===== config.mk =====
export PLATFORM = asap7
export DESIGN_NAME = regfile_fib_checker_fib_window
export DESIGN_NICKNAME = d
export VERILOG_FILES = /design/src/rtl/regfile_fib_checker_pkg.sv /design/src/rtl/regfile_fib_checker_fib_window.sv
export SDC_FILE = /design/constraint.sdc
export NUM_CORES = 1
export LEC_CHECK = 0
export BUFFER_PORTS_ARGS = -buffer_cell BUFx2_ASAP7_75t_R
export CAP_MARGIN = 25
export CORE_AREA = 1.5 1.5 11.1 11.3
export CORNER = TC
export DETAILED_ROUTE_END_ITERATION = 7
export DIE_AREA = 0 0 12.6 12.8
export GPL_TIMING_DRIVEN = 0
export HOLD_SLACK_MARGIN = 10.0
export PLACE_DENSITY_LB_ADDON = 0.1
export SETUP_SLACK_MARGIN = 10.0
export SYNTH_ARGS = -nofsm -noshare
export SYNTH_HDL_FRONTEND = slang
export SYNTH_SLANG_ARGS = --single-unit
export TNS_END_PERCENT = 100

===== constraint.sdc =====
# times in ps, capacitances in fF
create_clock -name clk -period 580 [get_ports clk]
set_input_delay 58 -clock clk [delete_from_list [all_inputs] [get_ports clk]]
set_output_delay 58 -clock clk [all_outputs]
set_load 5 [all_outputs]

===== src/rtl/regfile_fib_checker_pkg.sv =====
// Shared definitions for the register-file Fibonacci checker.
// Holds the sweep FSM state encoding and the default bus widths.
// Imported by the checker top and its history-window sub-module.
package regfile_fib_checker_pkg;

  localparam int DEF_DATA_W = 16;
  localparam int DEF_ADDR_W = 4;

  typedef enum logic [1:0] {
    ST_IDLE = 2'd0,
    ST_READ = 2'd1,
    ST_EMIT = 2'd2,
    ST_DONE = 2'd3
  } state_t;

endpackage


===== src/rtl/regfile_fib_checker_fib_window.sv =====
// Two-deep history of accepted values plus a saturating beat counter.
// Latency: mismatch is combinational from din and the stored history.
// Backpressure: history only advances when shift is asserted (a handshake).
module regfile_fib_checker_fib_window
  import regfile_fib_checker_pkg::*;
#(
  parameter int DATA_W = DEF_DATA_W
) (
  input  logic              clk,
  input  logic              rst_n,
  input  logic              clr,
  input  logic              shift,
  input  logic [DATA_W-1:0] din,
  output logic              mismatch
);

  logic [DATA_W-1:0] prev1_q, prev1_d;
  logic [DATA_W-1:0] prev2_q, prev2_d;
  logic [1:0]        cnt_q, cnt_d;
  logic [DATA_W:0]   sum_full;
  logic [DATA_W-1:0] sum_w;
  logic              sum_carry_unused;

  // Sum is formed one bit wider; the carry is discarded so wrap-around is legal.
  assign sum_full = {1'b0, prev1_q} + {1'b0, prev2_q};
  assign {sum_carry_unused, sum_w} = sum_full;

  // The first two beats only seed the history, so they never flag.
  assign mismatch = (cnt_q == 2'd2) && (din != sum_w);

  // Next-state for the history: clear on a new sweep, shift on each accepted beat.
  always_comb begin
    prev1_d = prev1_q;
    prev2_d = prev2_q;
    cnt_d   = cnt_q;
    if (clr) begin
      prev1_d = '0;
      prev2_d = '0;
      cnt_d   = 2'd0;
    end else if (shift) begin
      prev2_d = prev1_q;
      prev1_d = din;
      cnt_d   = (cnt_q == 2'd2) ? 2'd2 : cnt_q + 2'd1;
    end
  end

  // History registers.
  always_ff @(posedge clk or negedge rst_n) begin
    if (!rst_n) begin
      prev1_q <= '0;
      prev2_q <= '0;
      cnt_q   <= 2'd0;
    end else begin
      prev1_q <= prev1_d;
      prev2_q <= prev2_d;
      cnt_q   <= cnt_d;
    end
  end

endmodule


Yosys cells after proc, flatten, opt, wreduce, memory -nomap -nowiden
Cells that the tools add are included.
Operators by class
  add/subtract/negate cells: 2
  equality and inequality tests: 2
  mux-type cells: 7
  reductions and logical operators: 2
Operators with widths (number)
  16-bit two-way mux: 4
  16-bit adder: 1
  16-bit inequality test: 1
  2-bit two-way mux: 3
  2-bit by 1-bit adder with 2-bit output (second input constant): 1
  2-bit == test (second input constant): 1
  2-bit nonzero test: 1
  1-bit logical AND: 1
Storage, ports and cells
  register bits after elaboration: 34
  input bits: 20
  output and inout port bits: 1
  word-level logic and storage cells: 16

Longest topological paths before layout
Gate-level depths: netlist of run 1.
  depth after elaboration: 4
  depth in mapped cells: 10
  depth with buffers taken out: 10

Worst setup path before layout of run 1
Ideal clock, no wire load.
  kind: register to output
  start point: register prev1_q[0]
  end point: output mismatch
  arrival: 402.8 ps
  required time: 522.0 ps
  slack: 119.2 ps
  stages on the path, launching flop included: 11
  path buffers: 0
  cells stage by stage: DFFASRHQNx1 NOR2x1 FAx1 MAJx2 MAJx2 XNOR2x1 OR4x1 OR3x1 OR5x1 OR5x1 OA31x2
On the way
  word-level cells in the longest chain between the ends: 3
RTL lines
  start: declaration: RTL line regfile_fib_checker_fib_window.sv:17  | logic [DATA_W-1:0] prev1_q, prev1_d;
  start signal: assignment: RTL line regfile_fib_checker_fib_window.sv:54  | prev1_q <= prev1_d;
  16-bit adder: RTL line regfile_fib_checker_fib_window.sv:25  | assign sum_full = {1'b0, prev1_q} + {1'b0, prev2_q};
  16-bit inequality test: RTL line regfile_fib_checker_fib_window.sv:29  | assign mismatch = (cnt_q == 2'd2) && (din != sum_w);
  1-bit logical AND: RTL line regfile_fib_checker_fib_window.sv:29
  end: declaration: RTL line regfile_fib_checker_fib_window.sv:14  | output logic mismatch
No other way between the ends.

Final worst setup path of run 1
  start point: register prev1_q[1]
  end point: output mismatch
Same word-level chain as after synthesis.

==> qor.txt, run 1 <==
outcome: complete, no violations
sequential area share after synthesis: 34.3%
Crit. End Element: primary output
total power draw: 0.169 mW
startpoint types: flop
Slowest Stage Delay on Critical Path: 78 ps
Hold Vio Cnt, Final: 0
initial drt markers: 37
Period minus WS final: 553 ps
total core area: 90.3 µm²
I/O Pins: 21
Die Y: 12.8 µm
Post-synth ARST share: 100%
ranking of synthesized cells by area: DFFASRHQNx1 34%, XNOR2x2 12%, OA211x2 11%
YS warnings: 1
fin. max-slew vios: 0
Slew headroom: 51.8%
Multi-input gate area: 22.6 µm²
dominant cell type by area after synthesis: DFFASRHQNx1
worst-path cell chain: INVx1 -> FAx1 -> MAJx2 -> MAJx2 -> XNOR2x1 -> OR4x1 -> OR3x1 -> OR5x1 -> OR5x1 -> OA31x2 -> BUFx2
die outline area: 161 µm²
Final ANT Viol Nets: 0
worst path required time: 522 ps
Internal Power: 0.111 mW
clock skew: 1.97 ps
Mapped Cells: 257
P_sw: 0.0576 mW
Critical Path AT: 495 ps
Root Driver: BUFx2
worst min path class: primary input to asynchronous set/reset pin
DIE WIDTH: 12.6 µm
Gate power share: 37.1%
Clk Latency, worst-skew pair: 51 ps
Tot GR Track Use: 5.53%
Vias: 2492
Tcrit/Tclk final: 95.4%
hold_ws: 27.7 ps
largest net degree at the start of global routing: 35
GRT overflow: 0
maximum VDD drop: 0.00100 V
first-pass GRT wire length: 1.14 mm
Setup Crit Path Kind: flop to primary output
fmax: 1810 MHz
Seq pwr share: 34.8%
synthesized area: 37.6 µm²
DR pass1 iterations: 3
synth cell count leaders: 39 x NAND2x1, 34 x DFFASRHQNx1, 34 x OA211x2
hpwl dp: 533 µm
Cell variety after synth: 29
share of layout cells above drive strength 1: 52.8%
# DRC: 0
TritonCTS Sinks: 34
switching share of power: 34.1%
GP Congestion: 0.523
routed wire length per instance: 1.86 µm
vias in the first global route: 2321
H-Tree Depth: 2
Synth Area per Inst: 0.146 µm²
actual slew at the worst max-slew pin: 154 ps
CTS max path bufs: 2
Row Count: 35
clock power share: 28.2%
Ant. Diodes: 0
Fin Setup TNS: 0 ps
Vias/cell: 6.36
initial core utilization: 41.6%
area grow syn2layout: 16.3%
most common flop cell mapped by yosys: DFFASRHQNx1
CTS tree: done
post-synthesis register bit count: 34
final WL: 730 µm
maxcap violations: 0
reg2reg start: prev1_q[1]
crit-path max FO: 4
fin nets: 342
RSZ-0062 raised after global routing: false
CP max-delay cell: DFFASRHQNx1
Synth top area share: 34.3%
Power Dens Cells: 3870 nW/µm²
top-count cell post-synth: NAND2x1
register area: 12.9 µm²
Pleak: 29.9 nW
# setup viols final: 0
CP Launch Point: prev1_q[1]
IO Port Bufs: 19
Fillers: 536
clk slew on worst S/H paths: 35 ps
total CTS buffers: 5
## cell families (layout without fill, tap and decap cells)
| group | Yosys count | in the layout | share of synthesized area (%) |
|---|---|---|---|
| simple gates | 68 | 68 | 16.3 |
| compound gates | 58 | 58 | 18.9 |
| xor+xnor | 46 | 46 | 19.8 |
| flops | 34 | 34 | 34.3 |
| fa+ha+maj | 14 | 14 | 5.08 |
| buf+inv | 36 | 68 | 5.47 |
| other cells | 1 | 34 | 0.116 |
## worst max-delay path, delay by kind of cell (launching register included)
kind | cells | cell delay (ps)
compound gates | 1 | 26
buf+inv | 2 | 50
xor+xnor | 1 | 21
simple gates | 4 | 167
fa+ha+maj | 3 | 98
flops | 1 | 78
## flip-flops by register name, summed over array words and instances (netlist names)
| signal | cells |
|---|---|
| prev1_q | 16 |
| prev2_q | 16 |
| cnt_q | 2 |
## layer usage
layer / track usage (%) / wire length (µm) / share of wire, % / vias to the layer above
M1: - / - / - / 956
M2: 12.9 / 316 / 43 / 1434
M3: 11.0 / 352 / 48 / 83
M4: 1.50 / 39 / 5.3 / 17
M5: 1.52 / 22 / 3.0 / 2
M6: 0 / 0 / 0 / 0
M7: 0 / 0 / 0 / -
## power groups by stage
| stage | sequential, mW | clock, mW | combinational [mW] |
|---|---|---|---|
| global route | 0.0594 | 0.0501 | 0.0657 |
| CTS | 0.0591 | 0.0484 | 0.0617 |
| finish | 0.0588 | 0.0476 | 0.0626 |
| floorplan | 0.0597 | 0 | 0.0531 |
| detailed placement | 0.0607 | 0 | 0.0615 |
| global placement | 0.0606 | 0 | 0.0614 |
## layout by cell type, fill, tap and decap left out, types with 2 or more instances in the layout
cell type     n
AND3x1        2
OAI21x1       2
XNOR2x2      28
XOR2x2       15
OR5x1         2
OR2x2        10
XNOR2x1       3
OA21x2       11
AND2x2        4
OA31x2        2
INVx1        22
OR3x1         4
BUFx3         5
MAJx2        13
OR4x1         2
OA22x2        5
OA211x2      34
BUFx2        38
DFFASRHQNx1  34
NOR2x1        3
TIEHIx1      34
NAND2x1      39
## layout make-up
class                           count  share of cell area, %
Tie cell                           34                   3.40
Multi-Input combinational cell    186                   51.7
Tap cell                           70                   4.67
Sequential cell                    34                   29.5
Clock buffer                        8                   1.87
Timing Repair Buffer               24                   4.17
Inverter                           22                   2.20
Buffer                             14                   2.50
## what timing repair did
action | in CTS | in global routing
setup endpoints to repair | 0 | 1
gates resized for setup | 0 | 0
hold buffers | 0 | 0
setup buffers | 0 | 5
## path summary, 6_finish.rpt
path                          endpoint  slack [ps]  cells past startpoint
max reg2reg                 prev2_q[1]         405                      4
max in group asynchronous   prev1_q[3]         518                      1
min                         prev1_q[9]          28                      1
min in group clk           prev1_q[15]          31                      2
max                           mismatch          27                     11
min reg2reg                   cnt_q[1]          79                      2
## metrics by stage
stage,setup slack [ps],cells,instance area (µm²),util (%)
CTS,13.9,387,43.3,47.9
finish,26.8,392,43.7,48.4
global route,11.0,392,43.7,48.4
global placement,79.7,379,42.4,47.0
floorplan,119,290,39.0,-
detailed placement,78.9,379,42.4,47.0
No activity file was read; power rests on OpenSTA's default activity.
==> inputs of run 2 (changes only) <==
--- a/config.mk
+++ b/config.mk
@@ -14,7 +14,7 @@
 export GPL_TIMING_DRIVEN = 0
 export HOLD_SLACK_MARGIN = 10.0
 export PLACE_DENSITY_LB_ADDON = 0.1
-export SETUP_SLACK_MARGIN = 10.0
+export SETUP_SLACK_MARGIN = 40.0
 export SYNTH_ARGS = -nofsm -noshare
 export SYNTH_HDL_FRONTEND = slang
 export SYNTH_SLANG_ARGS = --single-unit
==> qor.txt, run 2 (synthesis gave the netlist of run 1 again) <==
outcome: complete, no violations (unchanged)
first-pass GRT wire length: 1.15 mm (was 1.14 mm)
worst min path class: primary input to asynchronous set/reset pin (unchanged)
DR pass1 iterations: 2 (was 3)
crit-path leading delay family: simple AND/OR/NAND/NOR gates (unchanged)
final WL: 727 µm (was 730 µm)
Critical Path AT: 467 ps (was 495 ps)
maximum VDD drop: 0.00100 V (about the same)
Vias: 2473 (was 2492)
CTS tree: done (unchanged)
fin. max-slew vios: 0 (unchanged)
most frequent cells in the layout: 39 x NAND2x1, 37 x BUFx2, 34 x OA211x2, 34 x DFFASRHQNx1, 34 x TIEHIx1 (was 39 x NAND2x1, 38 x BUFx2, 34 x OA211x2, 34 x DFFASRHQNx1, 34 x TIEHIx1)
CP max-delay cell: DFFASRHQNx1 (unchanged)
total CTS buffers: 5 (unchanged)
vias in the first global route: 2349 (was 2321)
Tot GR Track Use: 5.56% (was 5.53%)
Clk Latency, worst-skew pair: 51 ps (about the same)
share of layout cells above drive strength 1: 53.0% (was 52.8%)
Crit. End Element: primary output (unchanged)
biggest regs: prev1_q x16, prev2_q x16, cnt_q x2 (unchanged)
hpwl dp: 533 µm (unchanged)
initial core utilization: 41.6% (unchanged)
Hold Vio Cnt, Final: 0 (unchanged)
maxcap violations: 0 (unchanged)
IO Port Bufs: 19 (unchanged)
Final ANT Viol Nets: 0 (unchanged)
I/O Pins: 21 (unchanged)
Power Dens Cells: 3870 nW/µm² (about the same)
clk slew on worst S/H paths: 35 ps (about the same)
CP Buf/Inv Count: 2 (unchanged)
Slowest Stage Delay on Critical Path: 72 ps (was 78 ps)
Fin Setup TNS: 0 ps (unchanged)
die outline area: 161 µm² (unchanged)
pre-CTS setup slack: 78.9 ps (unchanged)
routed wire length per instance: 1.86 µm (about the same)
Setup Crit Path Kind: flop to primary output (unchanged)
CTS max path bufs: 2 (unchanged)
fmax: 1900 MHz (was 1810 MHz)
clock skew: 2.30 ps (was 1.97 ps)
Period minus WS final: 525 ps (was 553 ps)
fin nets: 341 (was 342)
initial drt markers: 41 (was 37)
TritonCTS Sinks: 34 (unchanged)
Cell Area, Placed: 42.4 µm² (unchanged)
# DRC: 0 (unchanged)
DIE WIDTH: 12.6 µm (unchanged)
Design Area, Final: 43.7 µm² (unchanged)
Root Driver: BUFx2 (unchanged)
Die Y: 12.8 µm (unchanged)
total core area: 90.3 µm² (unchanged)
GRT overflow: 0 (unchanged)
Pleak: 30.0 nW (was 29.9 nW)
startpoint types: flop (unchanged)
Vias/cell: 6.32 (was 6.36)
leading cell type in the layout, fill and taps excluded: NAND2x1 (unchanged)
final std cells w/o fill: 391 (was 392)
crit-path max FO: 2 (was 4)
area grow syn2layout: 16.3% (unchanged)
CTS Hold Bufs: 0 (unchanged)
Post-Place Cells: 379 (unchanged)
final worst-path setup slack: 54.9 ps (was 26.8 ps)
RSZ-0062 raised after global routing: false (unchanged)
worst-path cell chain: NOR2x1 -> FAx1 -> BUFx3 -> XNOR2x2 -> XNOR2x2 -> OR4x1 -> OR3x1 -> OR5x1 -> OR5x1 -> OA31x2 -> BUFx6f (was INVx1 -> FAx1 -> MAJx2 -> MAJx2 -> XNOR2x1 -> OR4x1 -> OR3x1 -> OR5x1 -> OR5x1 -> OA31x2 -> BUFx2)
H-Tree Depth: 2 (unchanged)
Slew headroom: 51.2% (was 51.8%)
actual slew at the worst max-slew pin: 156 ps (was 154 ps)
worst path required time: 522 ps (about the same)
# setup viols final: 0 (unchanged)
largest net degree at the start of global routing: 35 (unchanged)
Tcrit/Tclk final: 90.5% (was 95.4%)
Ant. Diodes: 0 (unchanged)
Row Count: 35 (unchanged)
GP Congestion: 0.523 (unchanged)
-- run 2: cell types whose count changed in the layout (fill, tap and decap cells not counted) --
cell / change
BUFx2: -1
BUFx3: -1
BUFx6f: +1
INVx1: -1
INVx2: +1
-- run 2: worst reg2reg max path: stages, from the launching register on --
cell and delay (ps):
DFFASRHQNx1 62, BUFx2 34, NAND2x1 18, OA211x2 28
-- run 2: cell type report --
type	instances	area, µm²
multi-input cells	186	22.6
repair buffers	23	1.81
clock buffers	8	0.816
plain buffers	14	1.09
well taps	70	2.04
fillers	537	46.6
tie cells	34	1.49
flip-flops and latches	34	12.9
inverters	22	0.977
-- run 2: path summary, 6_finish.rpt --
path	start	endpoint	slack (ps)	cells after the start
max	prev2_q[0]	mismatch	55	11
min	rst_n	prev1_q[9]	28	1
max reg2reg	prev1_q[12]	prev2_q[12]	425	3
min reg2reg	cnt_q[1]	cnt_q[1]	78	2
max in group asynchronous	rst_n	prev1_q[14]	517	1
min in group clk	din[15]	prev1_q[15]	32	2
-- run 2: per-stage QoR --
step | power (mW) | util, % | hold WS (ps)
detailed placement | 0.122 | 47.0 | 80.7
global placement | 0.122 | 47.0 | 79.5
CTS | 0.170 | 48.3 | 30.8
global route | 0.175 | 48.4 | 28.6
floorplan | 0.113 | - | 36.8
finish | 0.169 | 48.4 | 28.4
-- run 2: timing repair --
| item | CTS | global route |
|---|---|---|
| resized for setup | 3 | 1 |
| setup endpoints to repair | 1 | 1 |
| pin swaps | 4 | 11 |
| setup buffers | 4 | 0 |
-- run 2: report_power, final --
part / internal [mW] / switching (mW) / total, mW
sequential: 0.0522 / 0.00645 / 0.0587
combinational: 0.0358 / 0.0270 / 0.0628
clock: 0.0234 / 0.0241 / 0.0475
total: 0.111 / 0.0575 / 0.169
-- run 2: layer usage --
layer | wire length (µm) | vias up | global-route usage [%] | part of all wire, %
M7 | 0 | - | 0 | 0
M6 | 0 | 0 | 0 | 0
M5 | 22 | 0 | 1.52 | 3.0
M4 | 38 | 17 | 1.52 | 5.2
M3 | 348 | 90 | 11.0 | 48
M2 | 317 | 1412 | 13.0 | 44
M1 | - | 954 | - | -
